===== config.mk =====
export PLATFORM = ihp-sg13g2
export DESIGN_NAME = fetch_unit
export DESIGN_NICKNAME = d
export VERILOG_FILES = /design/src/rtl/fetch_unit.sv
export SDC_FILE = /design/constraint.sdc
export NUM_CORES = 1
export LEC_CHECK = 0
export BUFFER_PORTS_ARGS = -buffer_cell sg13g2_buf_2
export CAP_MARGIN = 5
export CORE_ASPECT_RATIO = 1.75
export CORE_MARGIN = 20
export CORE_UTILIZATION = 45
export CTS_CLUSTER_SIZE = 8
export DETAILED_ROUTE_END_ITERATION = 10
export PLACE_DENSITY = 0.67
export SYNTH_ARGS = -nofsm -noshare
export SYNTH_HDL_FRONTEND = slang
export SYNTH_SLANG_ARGS = --single-unit

===== constraint.sdc =====
create_clock -name clk_i -period 2.4 [get_ports clk_i]
set_input_delay 0.24 -clock clk_i [delete_from_list [all_inputs] [get_ports clk_i]]
set_output_delay 0.24 -clock clk_i [all_outputs]
set_load 0.03 [all_outputs]

===== src/rtl/fetch_unit.sv =====
// RV32 instruction-fetch stage: credit-limited request issue, in-order response
// capture into a small {pc, instr} FIFO, flush/redirect with in-flight discard.
module fetch_unit #(
  parameter int unsigned         XLEN     = 32,
  parameter logic [XLEN-1:0]     RESET_PC = '0,
  parameter int unsigned         DEPTH    = 2
) (
  input  logic            clk_i,
  input  logic            rst_i,
  input  logic            pc_en_i,
  input  logic            stall_i,
  input  logic            flush_i,
  input  logic [XLEN-1:0] branch_target_i,
  output logic            imem_req_valid_o,
  input  logic            imem_req_ready_i,
  output logic [XLEN-1:0] imem_req_addr_o,
  input  logic            imem_rsp_valid_i,
  input  logic [31:0]     imem_rsp_data_i,
  output logic            instr_valid_o,
  output logic [31:0]     instr_o,
  output logic [XLEN-1:0] pc_o,
  output logic [6:0]      opcode_o
);

  localparam logic [31:0]  NOP = 32'h0000_0013;
  localparam int unsigned  CW  = $clog2(DEPTH + 1);
  localparam int unsigned  IW  = CW + 1;
  localparam int unsigned  PW  = $clog2(DEPTH);

  logic [XLEN-1:0] req_pc_q, req_pc_d;
  logic [XLEN-1:0] rsp_pc_q, rsp_pc_d;
  logic [CW-1:0]   outst_q, outst_d;
  logic [CW-1:0]   drop_q, drop_d;
  logic [CW-1:0]   count_q, count_d;
  logic [PW-1:0]   rd_ptr_q, rd_ptr_d;
  logic [PW-1:0]   wr_ptr_q, wr_ptr_d;
  logic [XLEN-1:0] pc_mem_q    [DEPTH];
  logic [31:0]     instr_mem_q [DEPTH];

  logic            req_valid, req_hs, push, pop;
  logic [IW-1:0]   inflight;
  logic            unused_bt;

  assign unused_bt = ^branch_target_i[1:0];

  always_comb begin
    // Outstanding requests plus buffered entries bound the credit, so a push can never overflow.
    inflight  = IW'(outst_q) + IW'(count_q);
    req_valid = !rst_i && pc_en_i && !flush_i && (inflight < IW'(DEPTH));
    req_hs    = req_valid && imem_req_ready_i;
    push      = !rst_i && imem_rsp_valid_i && !flush_i && (drop_q == '0);
    pop       = (count_q != '0) && !stall_i && !flush_i;
  end

  always_comb begin
    req_pc_d = req_pc_q;
    rsp_pc_d = rsp_pc_q;
    drop_d   = drop_q;
    count_d  = count_q;
    rd_ptr_d = rd_ptr_q;
    wr_ptr_d = wr_ptr_q;
    outst_d  = outst_q + CW'(req_hs) - CW'(imem_rsp_valid_i);
    if (flush_i) begin
      req_pc_d = {branch_target_i[XLEN-1:2], 2'b00};
      rsp_pc_d = {branch_target_i[XLEN-1:2], 2'b00};
      drop_d   = outst_q - CW'(imem_rsp_valid_i);
      count_d  = '0;
      rd_ptr_d = '0;
      wr_ptr_d = '0;
    end else begin
      if (req_hs) req_pc_d = req_pc_q + XLEN'(4);
      if (imem_rsp_valid_i && (drop_q != '0)) drop_d = drop_q - CW'(1);
      if (push) begin
        wr_ptr_d = wr_ptr_q + PW'(1);
        rsp_pc_d = rsp_pc_q + XLEN'(4);
      end
      if (pop) rd_ptr_d = rd_ptr_q + PW'(1);
      count_d = count_q + CW'(push) - CW'(pop);
    end
  end

  always_ff @(posedge clk_i) begin
    if (rst_i) begin
      req_pc_q <= RESET_PC;
      rsp_pc_q <= RESET_PC;
      outst_q  <= '0;
      drop_q   <= '0;
      count_q  <= '0;
      rd_ptr_q <= '0;
      wr_ptr_q <= '0;
    end else begin
      req_pc_q <= req_pc_d;
      rsp_pc_q <= rsp_pc_d;
      outst_q  <= outst_d;
      drop_q   <= drop_d;
      count_q  <= count_d;
      rd_ptr_q <= rd_ptr_d;
      wr_ptr_q <= wr_ptr_d;
    end
  end

  always_ff @(posedge clk_i) begin
    if (push) begin
      pc_mem_q[wr_ptr_q]    <= rsp_pc_q;
      instr_mem_q[wr_ptr_q] <= imem_rsp_data_i;
    end
  end

  always_ff @(posedge clk_i) begin
    if (!rst_i) begin
      assert (!(imem_rsp_valid_i && (outst_q == '0)));
      assert (!(push && !pop && (count_q == CW'(DEPTH))));
    end
  end

  always_comb begin
    imem_req_valid_o = req_valid;
    imem_req_addr_o  = req_pc_q;
    instr_valid_o    = (count_q != '0);
    instr_o          = instr_valid_o ? instr_mem_q[rd_ptr_q] : NOP;
    pc_o             = instr_valid_o ? pc_mem_q[rd_ptr_q] : '0;
    opcode_o         = instr_o[6:0];
  end

endmodule


==> results of run 1 <==
logic make-up (layout without fill, tap and decap cells):
kind of cell	Yosys count	after routing	synth area share [%]
AND/OR/NAND/NOR	361	361	17.6
flip-flops	193	193	51.3
AO/OA/AOI/OAI	173	173	8.85
multiplexers	135	135	13.3
buffers and inverters	116	330	6.56
XOR/XNOR	28	28	2.21
other	2	197	0.0788
flip-flops by register name, summed over array words and instances, names as in the netlist, named ones only:
register / cells
drop_q: 2
wr_ptr_q: 1
rsp_pc_q: 30
imem_req_addr_o: 30
outst_q: 2
count_q: 2
instr_mem_q: 64
rd_ptr_q: 1
pc_mem_q: 60
worst paths after layout:
| path | depth (start not counted) | end | slack, ns | start |
|---|---|---|---|---|
| max | 5 | instr_o[22] | 0.58 | count_q[0] |
| min | 3 | rsp_pc_q[2] | 0.05 | branch_target_i[2] |
| max reg2reg | 8 | imem_req_addr_o[21] | 0.72 | imem_req_addr_o[3] |
| min reg2reg | 2 | pc_mem_q[1][23] | 0.29 | pc_mem_q[1][23] |
worst max-delay path, cell delays in order (launching register included):
cell and delay, ns:
sg13g2_dfrbpq_1 0.22, sg13g2_nor2_1 0.43, sg13g2_buf_2 0.22, sg13g2_buf_2 0.14, sg13g2_a21oi_1 0.06, sg13g2_buf_2 0.12
cell usage in the layout (no fill, tap or decap), types with 16 or more instances in the layout:
cell | netlist | final
sg13g2_a21oi_1 | 113 | 113
sg13g2_a22oi_1 | 16 | 16
sg13g2_buf_1 | 54 | 86
sg13g2_buf_16 | 1 | 16
sg13g2_buf_2 | 13 | 178
sg13g2_buf_8 | 9 | 35
sg13g2_dfrbpq_1 | 193 | 193
sg13g2_mux2_1 | 133 | 133
sg13g2_nand2_1 | 95 | 95
sg13g2_nand2b_1 | 69 | 69
sg13g2_nand3_1 | 22 | 22
sg13g2_nand4_1 | 23 | 23
sg13g2_nor2_1 | 41 | 41
sg13g2_nor2b_1 | 21 | 21
sg13g2_nor3_1 | 25 | 25
sg13g2_o21ai_1 | 36 | 36
sg13g2_tiehi | 1 | 193
sg13g2_xnor2_1 | 17 | 17
metal layers:
metal	track usage, %	vias to the layer above	routed length (microns)
Metal1	-	4233	-
Metal2	20.4	3474	19000
Metal3	12.1	132	15400
Metal5	0	-	0
Metal4	0.0820	0	992
final cells by class:
cell class,instances,area share [%]
Sequential cell,193,42.0
Tie cell,197,6.35
Inverter,14,0.347
Timing Repair Buffer,266,10.2
Multi-Input combinational cell,697,34.4
Clock inverter,1,0.0242
Clock buffer,49,6.69
through the flow:
stage                     setup WS, ns  power (uW)  util (%)  area [sq um]
after floorplan                   1.08        5510         -         19800
after global placement           0.586        5670      52.0         21000
after detailed placement         0.585        5700      52.0         21000
after CTS                        0.456        8680      55.7         22500
after global routing             0.355        8920      55.7         22500
final                            0.584        8610      55.7         22500
power breakdown:
| group | switching [uW] | total, uW | internal, uW |
|---|---|---|---|
| sequential | 165 | 5030 | 4870 |
| combinational | 297 | 626 | 329 |
| clock | 974 | 2950 | 1980 |
| total | 1440 | 8610 | 7180 |
==> metrics list, run 1 <==
- The tool flagged a number of max-cap violations equal to 0.
- Yosys warning total: 1
- Avg Vias per Cell: 5.53
* Final net count: between 1000 and 1500
- In this run the cell area of the synthesized design comes to 18400 sq um.
- The die is approximately 190 microns wide.
- Type of the tightest min-delay check: in2reg
- The tightest hold path in the finished design has a slack of 0.0523 ns.
* Pre-Repair DR Iteration Count: 4
* # Post-CTS Setup Buffers: 0
* Number of tap instances: 0
- The setup path with the least slack is of type reg2out.
- The number of different library cells used by synthesis comes to 38.
* Max-slew violations: 0
- Among all flip-flop cells after synthesis, the most frequent one is sg13g2_dfrbpq_1.
* Sequential element share of the synthesized area: about 51%
- Max-fanout violation count: 1
* Antenna diode count: 0
* #FFs+latches synth: around 190
* Hold violation total from the final report: 0
- CP Data Arrival Time: between 1.5 and 2 ns
- For the worst setup path, the data required time is between 2 and 2.5 ns.
- PortBufs: approximately 170
- Tmin final: between 1.5 and 2 ns
* Achievable Freq: roughly 550 MHz
- The worst-case IR drop observed on VDD is 0.00742 V.
* Max_slew headroom: just under 80%
- Syn-to-layout area delta: 22.2%
- Synthesis handed over a netlist of around 1000 instances.
- Clock tree synthesis selected as its root buffer the cell sg13g2_buf_8.
- The clock passes through at most 3 buffers.
* Average size of a mapped cell: between 15 and 20 sq um
- Die Outline Area: ~59000 sq um
- Number of remaining DRC errors: 0
- In this run the power density over the cells is 383 nW/um^2.
- Summing all flip-flop and latch instances after layout gives 9450 sq um.
- Clock-pin transition on the worst setup and hold timing paths: roughly 0.030 ns
- Share of the synthesized area in the top cell type: around half
- Outcome: finished, violations left
- Congestion Overflow GR: 0
- In the finished design, the share of the clock period the worst path needs comes to between 70% and 80%.
- The initial antenna violation count came to 0.
- RSZ-0062 raised after global routing: false
- Along the worst path, the maximum fanout reaches 8.
- The number of clock buffers added by TritonCTS is between 40 and 50.
* Number of global-route vias before repair: 8059
- Clock latency on the worst-skew pair, taken at its later pin, is about 0.38 ns.
- Maximum level of the CTS H-tree: 5
* Type of origin of the critical path: register
- Crit end category: output port
- Core Area: 40400 sq um
- After floorplanning, the core was divided into 70 placement rows.
- Leading area contributor after synthesis: sg13g2_dfrbpq_1
* Synth area leaders: sg13g2_dfrbpq_1 51%, sg13g2_mux2_1 13%, sg13g2_a21oi_1 5.6%, sg13g2_nand2_1 3.7%, sg13g2_nand2b_1 3.4%
- DIE HEIGHT: between 300 and 400 microns
* P_leak: about 1.2 uW
- Hold repair after CTS inserted 0 buffers.
- Number of gates resized after CTS: 0
- After routing, the total negative slack on setup checks comes to 0 ns.
* Effective utilization at floorplan: a little under half
* Number of top-level pins: approximately 180
- The most common cell in the synthesized netlist is sg13g2_dfrbpq_1.
- The count of cells in the finished layout, fillers not included, comes to 1417.
- Synth top cells by count: 193 x sg13g2_dfrbpq_1, 133 x sg13g2_mux2_1, 113 x sg13g2_a21oi_1
* Total GRT Usage: 7.95%
- For the final database, setup skew stands at 0.00582 ns.
- TritonCTS built the clock tree.
* Clock tree sinks: about 190
* Fill cell count: ~2200
- In this run, placement finished with an instance count of around 1400.
- Entering global routing, the biggest net connects 17 pins.
- HPWL after detailed placement: between 20000 and 30000 microns
- Routability-driven placement finished with a final weighted congestion of approximately 0.52.
- Fraction of final layout cells sized beyond drive strength 1: 17.0%
- Initial DRC Count: between 400 and 500
- Summing all multi-input logic gate instances after layout gives 7740 sq um.
- For the pin with the worst max-slew slack, the measured transition is around 0.53 ns.
* Post-route antenna net violation count: 0
* Failing checks: fanout limit
* First-pass GRT wire length: around 54000 microns
- Via count: 7839
- Summed over all layers, the routed wires come to between 30000 and 40000 microns.
- Wire per inst: 25.0 microns
- Final number of setup-violating endpoints: 0
(Power assumes the default switching activity.)
==> run 2: changes to the inputs <==
- clock period: 2.4 -> 1.8 ns (I/O delays scaled with it)
==> metrics list, run 2 (synthesis results as in run 1) <==
* Clock tree sinks: 193 (unchanged)
* Sink of the worst hold path: rsp_pc_q[15]
- Routed length on Metal3: 15400 microns (-0.13%)
* Avg Vias per Cell: 5.46 (-1.2%)
* CP Data Arrival Time: 1.41 ns (-0.17 ns)
- The number of detailed-route iterations in the first pass is 4 (unchanged).
- The initial antenna violation count was 0 (unchanged).
* Fraction of final layout cells sized beyond drive strength 1: 16.7% (-0.26 points)
- Site row count: 70 (unchanged)
* CP top delay family: buffers and inverters
- HPWL after detailed placement: 28300 microns (+1.7%)
* Number of top-level pins: 176 (unchanged)
- The cell count of the worst reg-to-reg path is 5 (-3).
- The area of the core came to 40400 sq um (unchanged).
- Die Outline Area: 59400 sq um (unchanged)
- Effective utilization at floorplan: 45.6% (unchanged)
- The required time at the endpoint of the critical path is 1.62 ns (-0.54 ns).
* Library cell appearing most often on the critical path: sg13g2_buf_1
- The sum of routed wire segments on Metal2 is 20000 microns (+5.1%).
- Crit end category: output port
- The worst-case vdd ir drop came to 0.00485 V (-35%).
- Among all stages on the critical path, the largest delay is contributed by sg13g2_dfrbpq_1.
- The headroom to the max-slew limit was 84.6% (+5.7 points).
- Max-slew violations: 0 (unchanged)
- Initial DRC Count: 342 (-21%)
- Final net count: 1553 (+4.3%)
- The placer's final routability congestion estimate was 0.524 (about the same).
* Root buf cell: sg13g2_buf_8
- The worst reg-to-reg setup slack was 0.22 ns (-0.50 ns).
- Number of remaining DRC errors: 0 (unchanged)
- Clock-pin transition on the worst setup and hold timing paths: 0.03 ns (about the same)
- Outcome: finished, violations left
- The global-route usage over all layers came to 8.15% (+0.19 points).
* Congestion Overflow GR: 0 (unchanged)
- The worst hold path stage count is 3 (unchanged).
- Biggest fanout along the worst timing path: 8 (unchanged)
- The overall via count from detail_route was 8092 (+3.2%).
- DIE HEIGHT: 308 microns (unchanged)
- Type of the tightest min-delay check: in2reg
- RR Endpoint: rsp_pc_q[24]
* Post-layout total power: 11600 uW (+34%)
* Worst setup timing slack at the placement stage: 0.270 ns (-0.315 ns)
- The leakage component of the power came to 1.20 uW (-3.1%).
* Hold violation total from the final report: 0 (unchanged)
- Flip-flop count of the largest register after layout: 64 (unchanged)
- The post-placement cell count is 1386 (+1.4%).
* Achievable Freq: 628 MHz
- Clock tree from TritonCTS: built
* Maximum level of the CTS H-tree: 5 (unchanged)
- The total CTS buffers was 49 (unchanged).
- Final total negative setup slack: 0 ns (unchanged)
* Non-filler instance count after layout: 1481 (+4.5%)
- Launch instance of the worst min-delay path: branch_target_i[15]
* Final period util: just under 90%
- Highest metal layer with signal wires: Metal4
- The startpoint identified for the worst register-to-register timing path is rsp_pc_q[6].
- The routed length per instance was 24.6 microns (-1.4%).
- The slack of the critical path was 0.207 ns (-0.378 ns).
- First-pass GRT wire length: 55600 microns (+2.3%)
- RSZ-0062 raised after global routing: false
- Traced cell by cell, the critical path runs through buf_1, buf_1, nand2_1, a21oi_1, buf_2.
* Max-fanout violation count: 1 (unchanged)
- Leading registers by flop count: instr_mem_q x64, pc_mem_q x60
- Syn-to-layout area delta: 27.0%
- Skew-Pair Late Insertion Delay: 0.38 ns (about the same)
- Post-route antenna net violation count: 0 (unchanged)
* Number of buffer and inverter stages on the critical path: 3 (unchanged)
- The power density of the placed cells was 495 nW/um^2 (+29%).
- The critical path's largest stage delay came to 0.31 ns (-0.12 ns).
- The number of buffers inserted by post-CTS setup repair is 0 (unchanged).
* Failing checks: fanout limit
* Pin count of the biggest net entering global routing: 17 (unchanged)
* Worst Max-Slew Pin Slew: 0.385 ns (-0.142 ns)
- Number of max-cap violations: 0 (unchanged)
* Horizontal die dimension: 193 microns (unchanged)
* Maximum clock insertion buffer count: 3 (unchanged)
- The sum of Metal4 wire segment lengths after detailed routing was 1100 microns (+11%).
- The largest clock skew in the final design came to 0.00567 ns (-0.000149 ns).
* Routed Wire Length: 36500 microns (+3.0%)
- Type of the worst setup path: reg2out
- Final number of setup-violating endpoints: 0 (unchanged)
* Commonest non-fill, non-tap cells in the layout: 193 x sg13g2_dfrbpq_1, 193 x sg13g2_tiehi, 182 x sg13g2_buf_2
- The number of tapcells came to 0 (unchanged).
* Biggest register: instr_mem_q
- The number of diodes is 0 (unchanged).
- Type of origin of the critical path: register
- The filler cell count came to 2158 (-2.0%).
- The count of input and output buffers came to 169 (unchanged).
- Tmin final: ~1.6 ns
- The via count of the first global-routing pass is 8324 (+3.3%).
==> run 2: changes by cell type in the layout (fill, tap and decap cells not counted), sizes merged <==
cell / before / now
buf: 315 / 334
dlygate4sd3: 0 / 45
==> run 2: worst max-delay path by stage <==
stage | from | to | slack [ns] | depth (start not counted)
after floorplan | rsp_pc_q[6] | rsp_pc_q[24] | 0.49 | 6
after global placement | rsp_pc_q[6] | rsp_pc_q[24] | 0.29 | 5
after detailed placement | rsp_pc_q[6] | rsp_pc_q[24] | 0.27 | 5
after CTS | register | opcode_o[1] | 0.12 | 5
after global routing | register | instr_o[30] | 0.005 | 5
final | register | opcode_o[6] | 0.21 | 5
==> run 2: tightest hold or removal path, stage by stage <==
cell            delay (ns)
sg13g2_buf_2          0.07
sg13g2_o21ai_1        0.08
sg13g2_a21oi_1        0.03
==> run 2: layout make-up <==
type,count,area [sq um],area share (%)
flip-flops and latches,193,9450,40.4
multi-input cells,697,7740,33.1
repair buffers,330,3180,13.6
clock buffers,49,1500,6.43
tie cells,197,1430,6.11
inverters,14,78.0,0.334
clock inverters,1,5.44,0.0233
==> run 2: layer usage <==
layer   vias up  global-route usage (%)
Metal1     4380                       -
Metal2     3545                    21.2
Metal5        -                       0
Metal3      167                    12.1
Metal4        0                   0.291
==> run 2: power breakdown <==
part	total [uW]	internal, uW	switching [uW]
Sequential	6710	6490	215
Clock	3950	2640	1310
Combinational	915	496	419
Total	11600	9630	1950
==> run 2: what timing repair did <==
| item | 4_1_cts | 5_1_grt |
|---|---|---|
| hold buffers | 43 | 2 |
| setup endpoints to repair | 0 | 2 |
| endpoints found under the hold margin | 76 | 2 |
| resized for setup | 0 | 1 |
==> run 2: metrics by stage <==
step	hold WS [ns]	area [sq um]	utilization (%)
floorplan	0.263	19800	-
global placement	0.273	21100	52.4
detailed placement	0.277	21100	52.4
CTS	0.0000125	23400	57.8
global route	0.00234	23400	57.9
finish	0.0206	23400	57.9
==> run 3: changes to the inputs <==
- CORE_UTILIZATION: 45 -> 57
- PLACE_DENSITY: 0.67 -> 0.82
==> metrics list, run 3 (synthesis results as in run 1) <==
- The worst reg-to-reg setup slack was 0.23 ns (about the same).
- Type of the worst setup path: reg2out
- Congestion Overflow GR: 0 (unchanged)
- Type of origin of the critical path: register
* Max_slew headroom: 84.5% (-0.20 points)
* Max-fanout violation count: 1 (unchanged)
- HPWL after detailed placement: 27500 microns (-2.9%)
- The maximum number of pins on one net before global-route repair came to 17 (unchanged).
- Non-filler instance count after layout: 1460 (-1.4%)
- P_leak: 0.701 uW (-42%)
- The horizontal die dimension came to 176 microns (-8.8%).
- The remaining number of nets flagged by the antenna check after routing came to 0 (unchanged).
* Worst setup path end: pc_o[8]
- Skew-Pair Late Insertion Delay: 0.38 ns (about the same)
* Required time of the worst setup path: 1.62 ns (about the same)
- The wire length reported by the detailed router was 36800 microns (+0.76%).
- The cell count of the worst reg-to-reg path came to 7 (+2).
- The ratio of routed vias to standard cells came to 5.65 (+3.5%).
- Cell Count Post-Placement: 1365 (-1.5%)
- The initial cell density of the core is 58.1% (+12 points).
- Hold violation total from the final report: 0 (unchanged)
* R2R Path Start: imem_req_addr_o[2]
- Final net count: 1532 (-1.4%)
- Metal4 track demand over resource: 0.490% (+0.20 points)
* Detail Route Metal4 WL: 1470 microns (+34%)
- The startpoint identified for the worst hold timing path is rst_i.
* Crit end category: output port
* Maximum level of the CTS H-tree: 5 (unchanged)
- The global routing usage on Metal3 was 14.3% (+2.2 points).
- Most congested layer reported by global routing: Metal2
* Die Outline Area: 48900 sq um (-18%)
- Initial antenna violation count: 0 (unchanged)
* First-pass GRT wire length: 56600 microns (+1.9%)
* Antenna diode count: 0 (unchanged)
* Largest clock skew in the final design: 0.0121 ns (+0.00647 ns)
- Number of tap instances: 0 (unchanged)
- Routability congestion estimate: 0.542 (+3.5%)
- The number of pins exceeding their max-slew limit in the final report is 0 (unchanged).
* Tmin final: 1.62 ns (+0.0258 ns)
- Power per cell area: 499 nW/um^2 (+0.75%)
- The sum of routed wire segments on Metal2 came to 20200 microns (+0.74%).
- The routed wire length on Metal3 was 15100 microns (-1.7%).
- The checks that failed: fanout limit.
- Flip-flop count of the largest register after layout: 64 (unchanged)
- Post-layout total power: 11600 uW (+0.24%)
- Worst IR drop on VDD: 0.00422 V (-13%)
- The routed length per instance came to 25.2 microns (+2.2%).
* RSZ-0062 raised after global routing: false
- Worst Max-Slew Pin Slew: 0.390 ns (+0.00499 ns)
- The CTS clock-pin slew for the worst setup and hold paths came to 0.03 ns (about the same).
- Clock tree from TritonCTS: built
- Maximum clock insertion buffer count: 3 (unchanged)
- The worst hold slack was 0.0142 ns (-0.00642 ns).
* Initial DRC Count: 554 (+62%)
- The height of the die was 278 microns (-9.7%).
- Clock tree sinks: 193 (unchanged)
* Metal2 track demand over resource: 26.8% (+5.6 points)
- Final number of setup-violating endpoints: 0 (unchanged)
- Final total negative setup slack: 0 ns (unchanged)
- Syn-to-layout area delta: 26.4%
* Number of top-level pins: 176 (unchanged)
* Biggest register: instr_mem_q
- The worst-case setup slack after placement came to 0.199 ns (-0.0716 ns).
- Commonest non-fill, non-tap cells in the layout: 193 x sg13g2_dfrbpq_1, 193 x sg13g2_tiehi, 185 x sg13g2_buf_2
* Total GRT Usage: 10.0% (+1.9 points)
* Root buf cell: sg13g2_buf_8
- The via count of the first global-routing pass was 8404 (+0.96%).
* Type of the tightest min-delay check: in2reg
- The cell row count came to 62 (-11%).
- Biggest fanout along the worst timing path: 8 (unchanged)
- Pre-Repair DR Iteration Count: 4 (unchanged)
- The run finished, with violations left.
- The area of the core is 31700 sq um (-21%).
- Final period util: 90.0% (+1.4 points)
- TritonCTS Buffers: 49 (unchanged)
- Setup slack after layout: 0.181 ns (-0.0258 ns)
- PortBufs: 169 (unchanged)
- CP Data Arrival Time: 1.44 ns (+0.03 ns)
* Number of remaining DRC errors: 0 (unchanged)
- The worst register-to-register path ends at imem_req_addr_o[25].
- Leading registers by flop count: instr_mem_q x64, pc_mem_q x60
- The overall via count from detail_route came to 8256 (+2.0%).
- The maximum clock frequency was 618 MHz (-1.6%).
- Number of max-cap violations: 0 (unchanged)
* Fraction of final layout cells sized beyond drive strength 1: 17.3% (+0.58 points)
-- run 3: cell types whose count changed in the layout (fill, tap and decap cells not counted) --
cell / previous run / this run
sg13g2_buf_1: 98 / 73
sg13g2_buf_2: 182 / 185
sg13g2_buf_4: 4 / 3
sg13g2_buf_8: 34 / 36
sg13g2_nor2_1: 41 / 40
sg13g2_nor2_2: 2 / 3
-- run 3: cell type report --
cell class	instances	area, sq um
tie cells	197	1430
fillers	1340	8450
clock inverters	1	5.44
inverters	14	78.0
clock buffers	49	1500
multi-input cells	697	7740
flip-flops and latches	193	9450
repair buffers	309	3060
-- run 3: where the power goes --
part	internal [uW]	total, uW	switching (uW)
registers	6490	6730	236
clock network	2640	3950	1310
logic	496	927	431
-- run 3: metrics by stage --
step                utilization (%)  instance area (sq um)
floorplan                         -                  19800
global placement               66.3                  21000
detailed placement             66.3                  21000
CTS                            73.2                  23200
global route                   73.4                  23300
finish                         73.4                  23300
-- run 3: per-layer routing --
| metal | part of all wire, % | vias to the layer above |
|---|---|---|
| Metal4 | 4.0 | 11 |
| Metal3 | 41 | 240 |
| Metal1 | - | 4323 |
| Metal5 | 0.063 | - |
| Metal2 | 55 | 3682 |
-- run 3: worst min path at each step --
stage	endpoint	slack, ns	depth (start not counted)
after global placement	pc_mem_q[1][23]	0.28	2
after CTS	rsp_pc_q[3]	0.002	3
after global routing	rsp_pc_q[10]	0.008	3
final	imem_req_addr_o[19]	0.01	2
after detailed placement	pc_mem_q[1][28]	0.28	2
after floorplan	pc_mem_q[1][11]	0.26	2
-- run 3: critical path: stages, from the launching register on --
cell,delay [ns]
sg13g2_dfrbpq_1,0.28
sg13g2_buf_2,0.16
sg13g2_buf_1,0.16
sg13g2_buf_1,0.17
sg13g2_nand2b_1,0.11
sg13g2_a21oi_1,0.07
sg13g2_buf_2,0.12
-- run 3: what timing repair did --
| item | CTS | global route |
|---|---|---|
| setup buffers | 0 | 0 |
| hold endpoints to repair | 70 | 3 |
| setup endpoints to repair | 0 | 1 |
| gates resized for setup | 0 | 1 |
| hold buffers | 42 | 3 |
